### src/rtl/lc3b_cc_unit_if.sv
// lc3b_cc_unit_if: bundles the condition-code unit's producer and consumer
// signals.
//   slave  modport - seen by lc3b_cc_unit
//   master modport - seen by the issue/writeback/branch side
// Signals:
//   issue_valid   : a CC-writing instruction requests issue
//   issue_ready   : the pending tracker can accept an issue
//   wb_valid      : a CC-writing result is written back
//   wb_data       : result word being written back
//   flush         : squash all in-flight CC writers
//   nzp_cc        : architectural one-hot {n,z,p} condition codes
//   cc_ready      : no CC writer pending, so nzp_cc is final
//   err_underflow : sticky writeback-without-pending error
interface lc3b_cc_unit_if;
    logic        issue_valid;
    logic        issue_ready;
    logic        wb_valid;
    logic [15:0] wb_data;
    logic        flush;
    logic [2:0]  nzp_cc;
    logic        cc_ready;
    logic        err_underflow;

    modport slave (
        input  issue_valid, wb_valid, wb_data, flush,
        output issue_ready, nzp_cc, cc_ready, err_underflow
    );

    modport master (
        output issue_valid, wb_valid, wb_data, flush,
        input  issue_ready, nzp_cc, cc_ready, err_underflow
    );
endinterface

### src/rtl/lc3b_cc_unit.sv
// lc3b_cc_unit: LC-3b condition-code producer.
// Classifies each accepted writeback word as n/z/p, holds the architectural
// nzp register and counts in-flight CC-writing instructions so branch logic
// knows when the codes are final.
// Ports:
//   i_clk  : clock, rising edge
//   i_rst  : asynchronous active-high reset
//   io_cc  : lc3b_cc_unit_if.slave (issue / writeback / flush / outputs)
// Parameter:
//   MAX_PENDING : maximum in-flight CC writers, 1..7
module lc3b_cc_unit #(
    parameter int MAX_PENDING = 3
) (
    input  logic           i_clk,
    input  logic           i_rst,
    lc3b_cc_unit_if.slave  io_cc
);

    localparam int PW = $clog2(MAX_PENDING + 1);
    localparam logic [PW-1:0] P_MAX = PW'(MAX_PENDING);
    localparam logic [PW-1:0] P_ONE = PW'(1);

    typedef enum logic [1:0] {
        S_IDLE = 2'd0,
        S_BUSY = 2'd1,
        S_FULL = 2'd2
    } state_t;

    state_t        r_state;
    state_t        w_state_next;
    logic [PW-1:0] r_pend;
    logic [PW-1:0] w_pend_next;
    logic [2:0]    r_nzp;
    logic [2:0]    w_class;
    logic          r_err;
    logic          w_issue_ready;
    logic          w_acc;
    logic          w_wba;
    logic          w_uflow;

    // Outputs decode registered state only; no input reaches them
    // combinationally, so a wba in FULL frees a slot one cycle later.
    assign w_issue_ready = (r_pend != P_MAX);

    assign w_acc   = io_cc.issue_valid & w_issue_ready & ~io_cc.flush;
    assign w_wba   = io_cc.wb_valid & (r_pend != '0);
    assign w_uflow = io_cc.wb_valid & (r_pend == '0);

    // Exactly one of n/z/p is produced for any word.
    always_comb begin
        w_class = 3'b001;
        if (io_cc.wb_data[15])
            w_class = 3'b100;
        else if (io_cc.wb_data == 16'h0000)
            w_class = 3'b010;
    end

    // Next-state / next-count. The state mirrors the counter range
    // (0, between, MAX) so it is updated alongside it. acc and wba
    // together cancel and leave both untouched.
    always_comb begin
        w_pend_next  = r_pend;
        w_state_next = r_state;
        if (io_cc.flush) begin
            w_pend_next  = '0;
            w_state_next = S_IDLE;
        end else if (w_acc && !w_wba) begin
            w_pend_next  = r_pend + P_ONE;
            w_state_next = (r_pend == P_MAX - P_ONE) ? S_FULL : S_BUSY;
        end else if (w_wba && !w_acc) begin
            w_pend_next  = r_pend - P_ONE;
            w_state_next = (r_pend == P_ONE) ? S_IDLE : S_BUSY;
        end
    end

    always_ff @(posedge i_clk or posedge i_rst) begin
        if (i_rst) begin
            r_state <= S_IDLE;
            r_pend  <= '0;
        end else begin
            r_state <= w_state_next;
            r_pend  <= w_pend_next;
        end
    end

    // A wba in a flush cycle still loads the codes: that instruction is
    // older than the flush point.
    always_ff @(posedge i_clk or posedge i_rst) begin
        if (i_rst) begin
            r_nzp <= 3'b010;
            r_err <= 1'b0;
        end else begin
            if (w_wba)
                r_nzp <= w_class;
            if (w_uflow)
                r_err <= 1'b1;
        end
    end

    assign io_cc.issue_ready   = w_issue_ready;
    assign io_cc.cc_ready      = (r_state == S_IDLE);
    assign io_cc.nzp_cc        = r_nzp;
    assign io_cc.err_underflow = r_err;

endmodule
### src/flat_wrapper.sv
// flat-port wrapper written by rule: the top's interface ports become plain ports
module lc3b_cc_unit_flat 
#(
    parameter int MAX_PENDING = 3
)
  (i_clk, i_rst, io_cc_issue_valid, io_cc_wb_valid, io_cc_wb_data, io_cc_flush, io_cc_issue_ready, io_cc_nzp_cc, io_cc_cc_ready, io_cc_err_underflow);
  lc3b_cc_unit_if io_cc_i ();
  input  logic i_clk;
  input  logic i_rst;
  input wire logic [$bits(io_cc_i.issue_valid)-1:0] io_cc_issue_valid;
  input wire logic [$bits(io_cc_i.wb_valid)-1:0] io_cc_wb_valid;
  input wire logic [$bits(io_cc_i.wb_data)-1:0] io_cc_wb_data;
  input wire logic [$bits(io_cc_i.flush)-1:0] io_cc_flush;
  output wire logic [$bits(io_cc_i.issue_ready)-1:0] io_cc_issue_ready;
  output wire logic [$bits(io_cc_i.nzp_cc)-1:0] io_cc_nzp_cc;
  output wire logic [$bits(io_cc_i.cc_ready)-1:0] io_cc_cc_ready;
  output wire logic [$bits(io_cc_i.err_underflow)-1:0] io_cc_err_underflow;
  assign io_cc_i.issue_valid = io_cc_issue_valid;
  assign io_cc_i.wb_valid = io_cc_wb_valid;
  assign io_cc_i.wb_data = io_cc_wb_data;
  assign io_cc_i.flush = io_cc_flush;
  assign io_cc_issue_ready = io_cc_i.issue_ready;
  assign io_cc_nzp_cc = io_cc_i.nzp_cc;
  assign io_cc_cc_ready = io_cc_i.cc_ready;
  assign io_cc_err_underflow = io_cc_i.err_underflow;
  lc3b_cc_unit #(.MAX_PENDING(MAX_PENDING)) u_core (.i_clk(i_clk), .i_rst(i_rst), .io_cc(io_cc_i));
endmodule
### config.mk
export PLATFORM = asap7
export DESIGN_NAME = lc3b_cc_unit_flat
export DESIGN_NICKNAME = d
export VERILOG_FILES = /design/src/rtl/lc3b_cc_unit_if.sv /design/src/rtl/lc3b_cc_unit.sv /design/src/flat_wrapper.sv
export SDC_FILE = /design/constraint.sdc
export NUM_CORES = 1
export LEC_CHECK = 0
export BUFFER_PORTS_ARGS = -buffer_cell BUFx2_ASAP7_75t_R
export CORE_AREA = 1.5 1.5 5.6 5.8
export CORNER = BC
export CTS_CLUSTER_DIAMETER = 5
export CTS_CLUSTER_SIZE = 40
export DETAILED_ROUTE_END_ITERATION = 12
export DIE_AREA = 0 0 7.1 7.3
export GPL_ROUTABILITY_DRIVEN = 0
export GPL_TIMING_DRIVEN = 0
export PLACE_DENSITY = 0.81
export SYNTH_ARGS = -nofsm -noshare
export SYNTH_HDL_FRONTEND = slang
export SYNTH_SLANG_ARGS = --single-unit
### constraint.sdc
# times in ps, capacitances in fF
create_clock -name i_clk -period 330 [get_ports i_clk]
set_clock_uncertainty 20 [all_clocks]
set_input_delay 66 -clock i_clk [delete_from_list [all_inputs] [get_ports i_clk]]
set_output_delay 66 -clock i_clk [all_outputs]
set_load 5 [all_outputs]
==> impl_metrics.json, run 1 <==
{
  "cp_num_buf_inv": 2,
  "clk_pin_slew_ps": 12,
  "cts_resized": 0,
  "fin_nets": 118,
  "clockBufferDepth": 2,
  "ctsHoldBuffers": 0,
  "p_total_mw": 0.09064,
  "max_freq_mhz": 4495,
  "diodes": 0,
  "hold_violations": 0,
  "detail-route-antenna-nets": 0,
  "synthesis.area_um2": 7.509,
  "rsz0062_at_grt": "false",
  "dieArea_um2": 51.83,
  "p_leak_nw": 5.431,
  "r2r_slack_ps": 161,
  "crit_required_ps": 244,
  "synth.avg_cell_area_um2": 0.1273,
  "routed_wl_um": 175,
  "status": "completed",
  "cp_max_fo": 10,
  "crit_family": "buffers and inverters",
  "io_buffers": 26,
  "ioPinCount": 27,
  "row_count": 15,
  "path_class": "reg -> out",
  "arrival_ps": 136,
  "holdPathStages": 1,
  "initialDrtViolationCount": 4,
  "tightest_slew_ps": 49.45,
  "ys_ff_latch": 8,
  "cts_setup_buffers": 0,
  "ys_types": 20,
  "worstSkewPairLatency_ps": 28,
  "numCtsBuffers": 3,
  "gr-usage-all-layers": 0.04484,
  "die_y_um": 7.300,
  "drive_gt1_frac": 0.4421,
  "worstSetupEndpointType": "output port",
  "firstDrtPassIters": 2,
  "whs_endpoint": "u_core.io_cc.nzp_cc[2]",
  "slew_headroom": 0.8455,
  "grt_pass1_wl_um": 289,
  "grt_pass1_vias": 700,
  "crit_top_cell": "BUFx2",
  "fillCellCount": 107,
  "cts_tree": "built",
  "vias": 703,
  "ys_async_sr_fraction": 1.000,
  "synth_cells": 59,
  "seq_area_frac_synth": 0.4039,
  "setup_viol": 0,
  "design.core.area_um2": 16.40,
  "critPathSlowestCell": "DFFASRHQNx1",
  "start_util": 0.4578,
  "m3_length_um": 77,
  "irDropWorstVdd_mv": 2.275,
  "wl_per_cell_um": 1.400,
  "critPathLaunchType": "flop",
  "hp-start": "u_core.io_cc.nzp_cc[2]",
  "max_stage_delay_ps": 42,
  "via_per_inst": 5.624,
  "r2r-end": "u_core.r_state[0]",
  "p_per_area_nw_per_um2": 8390,
  "setup_tns_ps": 0,
  "cts_root_buffer": "BUFx2",
  "area_growth_pct": 43.88,
  "grt_max_degree": 11,
  "route.detailed.drc": 0,
  "hp-class": "reg -> reg",
  "grt-ovfl-total": 0,
  "ys.flop_type": "DFFASRHQNx1",
  "cts.sinks": 8,
  "timing.rr.start": "u_core.r_pend[0]",
  "final_util": 0.6587,
  "htree_num_levels": 1,
  "wl_m4_um": 14,
  "wl_m2_um": 51,
  "yosysWarnings": 1,
  "crit_path_cell_trace": "BUFx2 > OR2x2 > BUFx2",
  "dpl.hpwl_um": 147.9,
  "timing.final.crit_share": 0.6741,
  "dieWidth_um": 7.100,
  "min_period_ps": 222.5,
  "maxSlewViolCount": 0,
  "cap_violations": 0,
  "worst_r2r_path_depth": 5
}
## worst max path at each step
stage	startpoint	to	slack [ps]	depth (start not counted)
after floorplan	io_cc_wb_data[14]	u_core.io_cc.nzp_cc[0]	140	4
after global placement	io_cc_wb_data[14]	u_core.io_cc.nzp_cc[0]	127	5
after detailed placement	io_cc_wb_valid	u_core.io_cc.nzp_cc[0]	125	5
after CTS	u_core.r_pend[1]	io_cc_issue_ready	108	3
after global routing	u_core.r_pend[1]	io_cc_issue_ready	102	3
final	u_core.r_pend[1]	io_cc_issue_ready	108	3
## cells in the mapped netlist (2+ instances only)
cell | count | area (um^2)
INVx1 | 10 | 0.4374
DFFASRHQNx1 | 8 | 3.033
AO21x1 | 6 | 0.5249
AOI21x1 | 5 | 0.5832
OR3x1 | 4 | 0.3499
OR4x1 | 4 | 0.4082
AND2x2 | 3 | 0.2624
NAND2x1 | 3 | 0.2624
AND3x1 | 2 | 0.1750
BUFx2 | 2 | 0.1458
OA211x2 | 2 | 0.2333
OR2x2 | 2 | 0.1750
## cells by family after synthesis
group           count (synthesis)  share of synthesized area
other cells                     1                   0.005825
flops                           8                     0.4039
simple gates                   20                     0.2447
compound gates                 17                     0.2466
xor+xnor                        1                    0.02136
buf+inv                        12                    0.07767
## metrics by stage
step / setup slack (ps) / hold slack (ps) / cell area [um^2] / std cells
2_1_floorplan: 140.1 / 18.09 / 7.815 / 66
3_3_place_gp: 126.5 / 19.42 / 10.59 / 122
3_5_place_dp: 124.9 / 19.80 / 10.59 / 122
4_1_cts: 108.0 / 20.03 / 10.80 / 125
5_1_grt: 102.3 / 21.19 / 10.80 / 125
6_report: 107.5 / 20.02 / 10.80 / 125
## power breakdown
| part | total [mW] | leakage (nW) | internal, mW | switching [mW] |
|---|---|---|---|---|
| registers | 0.0333 | 0.888 | 0.0311 | 0.00219 |
| logic | 0.0329 | 4.41 | 0.0152 | 0.0177 |
| clock network | 0.0245 | 0.130 | 0.0122 | 0.0123 |
## sequential cells by signal (all words and copies together) (netlist names)
name / cells
u_core.io_cc.nzp_cc: 3
u_core.r_pend: 2
u_core.r_state: 2
u_core.io_cc.err_underflow: 1
## placed cells by master, fill, tap and decap left out, types with 3 or more instances in the layout
cell,Yosys,routed
AO21x1,6,6
NAND2x1,3,3
OR3x1,4,4
AOI21x1,5,5
AND2x2,3,3
DFFASRHQNx1,8,8
TIEHIx1,1,8
INVx1,10,10
BUFx2,2,31
OR4x1,4,4
## metal layers
| layer | track usage | vias up | part of all wire |
|---|---|---|---|
| M6 | 0 | 0 | 0 |
| M7 | 0 | - | 0 |
| M5 | 0.04156 | 0 | 0.18 |
| M4 | 0.01703 | 27 | 0.080 |
| M3 | 0.08386 | 52 | 0.44 |
| M2 | 0.08026 | 356 | 0.29 |
| M1 | - | 268 | - |
## area by class of cell
| class | instances | area, um^2 | share of cell area |
|---|---|---|---|
| Buffer | 2 | 0.1458 | 0.01350 |
| Tie cell | 8 | 0.3499 | 0.03239 |
| Inverter | 10 | 0.4374 | 0.04049 |
| Tap cell | 30 | 0.8748 | 0.08097 |
| Timing Repair Buffer | 26 | 1.895 | 0.1754 |
| Clock buffer | 3 | 0.2187 | 0.02024 |
| Multi-Input combinational cell | 38 | 3.849 | 0.3563 |
| Sequential cell | 8 | 3.033 | 0.2807 |
Note: power is estimated with default switching activity, not from simulation.
==> run 2, diff against run 1 <==
ABC_AREA = 1   (was not set)
CORE_AREA = not set   (was 1.5 1.5 5.6 5.8)
CORE_MARGIN = 1.5   (was not set)
CORE_UTILIZATION = 44   (was not set)
DIE_AREA = not set   (was 0 0 7.1 7.3)
PLACE_DENSITY = 0.78   (was 0.81)
clock period = 200 ps   (was 330 ps; I/O delays follow)
==> run 2 against run 1 <==
Non-clock buffer count is the same. Via count up 6.4%. Critical path type unchanged. First-iteration DRC count increased by 25%. Combinational power grew to 5.0 times the previous value. Register-to-register slack got worse by 150 ps. Total power rose to 3.2 times the previous value. Global-route usage is 0.47 points lower. Worst hold slack worse by 17 ps. Critical endpoint unchanged. Largest cell class unchanged. Count of clock-buffer cells in the layout is the same. Die area rose by 12%. Clock power grew 58%.
==> impl_metrics.json, run 2 <==
{
  "status": "completed",
  "synthesis.area_um2": 9.390,
  "cts.sinks": 8,
  "cp_max_fo": 5,
  "grt-ovfl-total": 0,
  "design.core.area_um2": 19.83,
  "clockBufferDepth": 2,
  "ys_async_sr_fraction": 1.000,
  "timing.rr.start": "u_core.r_pend[1]",
  "dpl.hpwl_um": 163.1,
  "tightest_slew_ps": 50.65,
  "row_count": 16,
  "via_per_inst": 4.921,
  "wl_m2_um": 59,
  "synth_comb_area_leader": "simple AND/OR/NAND/NOR gates",
  "synth_simple_gate_area_frac": 0.4006,
  "synth.avg_cell_area_um2": 0.1145,
  "wl_m4_um": 28,
  "gr-usage-all-layers": 0.04014,
  "cts_tree": "built",
  "final_cells": 152,
  "synth_cells": 82,
  "crit_start": "u_core.r_pend[1]",
  "io_buffers": 26,
  "hp-class": "in -> async",
  "area_growth_pct": 38.35,
  "dp.cells": 147,
  "p_seq_frac": 0.308,
  "synth-xor-area-share": 0,
  "firstDrtPassIters": 2,
  "worst_r2r_path_depth": 6,
  "ys.flop_type": "DFFASRHQNx1",
  "p_total_mw": 0.2930,
  "synthAdderAreaFrac": 0,
  "placed_cell_area_um2": 12.52,
  "initialDrtViolationCount": 5,
  "htree_num_levels": 1,
  "route.detailed.drc": 0,
  "synth.area.top_cells": "DFFASRHQNx1, NOR2x1, INVx1, OAI21x1, NAND2x1",
  "critPathLaunchType": "flop",
  "detail-route-antenna-nets": 0,
  "max_freq_mhz": 5148,
  "synth_top_area_frac": 0.3230,
  "synth_compound_area_frac": 0.1677,
  "slew_headroom": 0.8417,
  "yosysTopAreaCell": "DFFASRHQNx1",
  "r2r-end": "u_core.r_pend[1]",
  "mostFrequentLayoutCell": "BUFx2",
  "grt_max_degree": 9,
  "synth_common_cells": "INVx1, NOR2x1, NAND2x1, DFFASRHQNx1, OAI21x1",
  "r2r_slack_ps": 7,
  "timing.final.crit_share": 0.9713,
  "clk_pin_slew_ps": 11,
  "hold_violations": 0,
  "grt_pass1_vias": 767,
  "routed_wl_um": 176,
  "design_area_um2": 12.99,
  "dieWidth_um": 7.619,
  "ioPinCount": 27,
  "drive_gt1_frac": 0.3167,
  "yosysWarnings": 1,
  "min_period_ps": 194.3,
  "start_util": 0.4735,
  "ys_types": 16,
  "final_util": 0.6551,
  "wl_per_cell_um": 1.158,
  "rsz0062_at_grt": "false",
  "p_sw_mw": 0.1342,
  "p_clk_frac": 0.133,
  "p_per_area_nw_per_um2": 22550,
  "irDropWorstVdd_mv": 7.147,
  "diodes": 0,
  "swShare": 0.4579,
  "maxSlewViolCount": 0,
  "grt_pass1_wl_um": 310,
  "largest_reg_flops": 3,
  "m3_length_um": 71,
  "die_y_um": 7.619,
  "p_leak_nw": 6.586,
  "numCtsBuffers": 3,
  "worstSetupEndpointType": "output port",
  "routed.top_layer": "M5",
  "cap_violations": 0,
  "dieArea_um2": 58.05,
  "cp-endpoint": "io_cc_issue_ready",
  "setup_viol": 0,
  "vias": 748,
  "final_cell_mix": "BUFx2, INVx1, NOR2x1",
  "yosysMostFrequentCell": "INVx1",
  "crit_required_ps": 140,
  "worstSkewPairLatency_ps": 27,
  "setup_tns_ps": 0,
  "comb_power_share": 0.560,
  "cts_root_buffer": "BUFx2",
  "fin_nets": 143,
  "arrival_ps": 134,
  "p_int_mw": 0.1588,
  "path_class": "reg -> out",
  "ys_ff_latch": 8,
  "seq_area_frac_synth": 0.3230
}
==> run 2: cell types whose count changed in the layout (fill, tap and decap cells not counted), sizes merged, moves of 3 or more <==
cell / previous run / this run
AO21: 6 / 2
INV: 10 / 21
NAND2: 3 / 12
NAND3: 0 / 3
NOR2: 1 / 14
OAI21: 1 / 7
OR3: 4 / 0
OR4: 4 / 1
==> run 2: kinds of logic (layout without fill, tap and decap cells) <==
group                  after synthesis  count (layout)
other                                1               8
buffers and inverters               21              52
DFF                                  8               8
and+or+nand+nor                     38              38
AOI/OAI and AO/OA                   14              14
==> run 2: power groups by stage <==
stage | clock, mW | combinational [mW] | sequential (mW)
finish | 0.0388 | 0.164 | 0.0902
global route | 0.0421 | 0.172 | 0.0914
CTS | 0.0396 | 0.164 | 0.0902
detailed placement | 0 | 0.154 | 0.0953
global placement | 0 | 0.153 | 0.0952
floorplan | 0 | 0.119 | 0.0941
==> run 2: worst min-delay path by stage <==
| stage | start | endpoint | slack (ps) | cells past startpoint |
|---|---|---|---|---|
| after floorplan | u_core.r_state[1] | u_core.r_state[1] | 17 | 1 |
| after global placement | u_core.r_state[1] | u_core.r_state[1] | 18 | 1 |
| after detailed placement | u_core.r_state[1] | u_core.r_state[1] | 18 | 1 |
| after CTS | i_rst | u_core.io_cc.nzp_cc[0] | 3 | 2 |
| after global routing | i_rst | u_core.r_state[0] | 2 | 2 |
| final | i_rst | u_core.io_cc.nzp_cc[2] | 3 | 2 |
==> run 2: cell type report <==
cell class	count	area, um^2
clock buffers	3	0.2187
fillers	132	6.838
inverters	21	0.9769
multi-input cells	52	5.336
flip-flops and latches	8	3.033
well taps	32	0.9331
tie cells	8	0.3499
repair buffers	28	2.143
==> run 2: worst max-delay path: stages (launching register included) <==
cell and delay, ps:
DFFASRHQNx1 55, NOR2x1 24, INVx1 10, BUFx3 17
==> run 2: metal layers <==
layer  track usage  vias up
M6               0        0
M3         0.06713       43
M1               -      319
M4         0.03387       11
M5         0.02296        0
M7               0        -
M2         0.07673      375
==> run 2: stage by stage <==
step / setup slack, ps / hold slack, ps
final: 5.743 / 2.583
after global routing: 1.224 / 2.447
after CTS: 2.140 / 2.756
after detailed placement: 4.087 / 18.12
after global placement: 4.933 / 17.55
after floorplan: 11.95 / 16.59
==> run 2: what timing repair did <==
action / 4_1_cts / 5_1_grt
endpoints found under the setup margin: 1 / 1
setup buffers: 1 / 1
gates resized for setup: 0 / 1
hold buffers: 0 / 0
pin swaps: 0 / 1
==> run 3, diff against run 2 <==
ABC_AREA = not set   (was 1)
CTS_BUF_LIST = BUFx8_ASAP7_75t_R   (was not set)
PLACE_DENSITY = 0.76   (was 0.78)
==> run 3 against run 2 <==
Count of clock-buffer cells in the layout unchanged. Die area is 12% lower. Sequential share of layout area increased by 3.7 points. First-iteration DRC count grew 60%. Worst setup slack lost 0.24 ps. Via count shrank 5.7%. Combinational power down 66%. Maximum frequency decreased by 0.12%. Largest cell class unchanged.
==> impl_metrics.json, run 3 (synthesis gave the netlist of run 1 again) <==
{
  "worstSetupEndpointType": "output port",
  "wl_m2_um": 59,
  "arrival_ps": 134,
  "drive_gt1_frac": 0.4536,
  "slew_headroom": 0.8413,
  "dpl.hpwl_um": 149.4,
  "largest_reg_flops": 3,
  "numCtsBuffers": 3,
  "min_period_ps": 194.5,
  "start_util": 0.4840,
  "cts_tree": "built",
  "p_leak_nw": 5.891,
  "design.core.area_um2": 15.51,
  "grt_pass1_wl_um": 305,
  "hold_violations": 0,
  "timing.final.crit_share": 0.9725,
  "cts_root_buffer": "BUFx8",
  "dieArea_um2": 50.85,
  "grt_max_degree": 11,
  "detail-route-antenna-nets": 0,
  "dieWidth_um": 7.131,
  "die_y_um": 7.131,
  "tightest_slew_ps": 50.77,
  "placed_cell_area_um2": 10.53,
  "fin_nets": 120,
  "grt_pass1_vias": 692,
  "p_per_area_nw_per_um2": 17810,
  "grt-ovfl-total": 0,
  "final_cell_mix": "BUFx2, INVx1, DFFASRHQNx1, TIEHIx1, AO21x1",
  "routed_wl_um": 185,
  "via_per_inst": 5.640,
  "initialDrtViolationCount": 8,
  "crit_required_ps": 140,
  "cts_setup_buffers": 0,
  "row_count": 14,
  "firstDrtPassIters": 2,
  "io_buffers": 26,
  "route.detailed.drc": 0,
  "gr-usage-all-layers": 0.04756,
  "maxSlewViolCount": 0,
  "clockBufferDepth": 2,
  "max_freq_mhz": 5142,
  "rsz0062_at_grt": "false",
  "status": "completed",
  "area_growth_pct": 49.31,
  "cts.sinks": 8,
  "cp_max_fo": 10,
  "htree_num_levels": 1,
  "path_class": "reg -> out",
  "wl_m4_um": 18,
  "hp-class": "in -> reg",
  "worstSkewPairLatency_ps": 31,
  "setup_viol": 0,
  "vias": 705,
  "critPathLaunchType": "flop",
  "wl_per_cell_um": 1.480,
  "irDropWorstVdd_mv": 5.268,
  "diodes": 0,
  "ioPinCount": 27,
  "m3_length_um": 81,
  "setup_tns_ps": 0,
  "mostFrequentLayoutCell": "BUFx2",
  "design_area_um2": 11.21,
  "clk_pin_slew_ps": 7,
  "cap_violations": 0
}
## run 3: cell count changes in the layout (fill, tap and decap cells not counted), moves of 3 or more
cell / change
NOR2x1: -13
BUFx8: +3
INVx1: -9
OAI21x1: -6
OR3x1: +4
NAND2x1: -6
NAND2x2: -3
OR4x1: +3
NAND3x1: -3
AO21x1: +4
## run 3: timing repair
item | in CTS | in global routing
hold buffers | 2 | 0
endpoints found under the setup margin | 0 | 1
endpoints found under the hold margin | 11 | 0
gates resized for setup | 0 | 1
## run 3: critical path, stage by stage (launching register included)
cell         delay (ps)
DFFASRHQNx1          41
BUFx3                22
OR2x2                19
BUFx2                19
## run 3: final timing paths
| check | endpoint | depth (start not counted) | start | slack (ps) |
|---|---|---|---|---|
| max | io_cc_issue_ready | 3 | u_core.r_pend[1] | 6 |
| min | u_core.io_cc.nzp_cc[2] | 3 | io_cc_wb_data[15] | 5 |
| max reg2reg | u_core.r_state[0] | 5 | u_core.r_pend[0] | 33 |
| min reg2reg | u_core.io_cc.nzp_cc[2] | 1 | u_core.io_cc.nzp_cc[2] | 20 |
| max in group asynchronous | u_core.io_cc.nzp_cc[1] | 3 | i_rst | 122 |
| min in group asynchronous | u_core.io_cc.nzp_cc[2] | 3 | i_rst | 11 |
## run 3: layout make-up
class / count / area [um^2]
inverters: 10 / 0.4374
plain buffers: 2 / 0.1604
fillers: 97 / 4.301
tie cells: 8 / 0.3499
flip-flops and latches: 8 / 3.033
clock buffers: 3 / 0.5249
well taps: 28 / 0.8165
repair buffers: 28 / 2.041
multi-input cells: 38 / 3.849
## run 3: metal layers
metal | GRT usage | vias to the layer above | part of all wire
M1 | - | 272 | -
M2 | 0.09184 | 346 | 0.32
M3 | 0.08323 | 63 | 0.44
M4 | 0.02228 | 24 | 0.097
M5 | 0.03862 | 0 | 0.14
M6 | 0 | 0 | 0
M7 | 0 | - | 0
## run 3: metrics by stage
stage               power [mW]  hold slack (ps)  cells    util  setup slack (ps)
CTS                     0.2006            4.948    125  0.7218             1.563
floorplan              0.09125            14.03     66       -             36.10
global placement        0.1097            19.31    120  0.6786             22.01
global route            0.2070            4.724    125  0.7227             2.742
detailed placement      0.1102            19.60    120  0.6786             21.26
finish                  0.1997            4.928    125  0.7227             5.505
## run 3: power by group
| part | internal (mW) | switching (mW) |
|---|---|---|
| Combinational | 0.0258 | 0.0296 |
| Sequential | 0.0516 | 0.00353 |
| Clock | 0.0675 | 0.0216 |
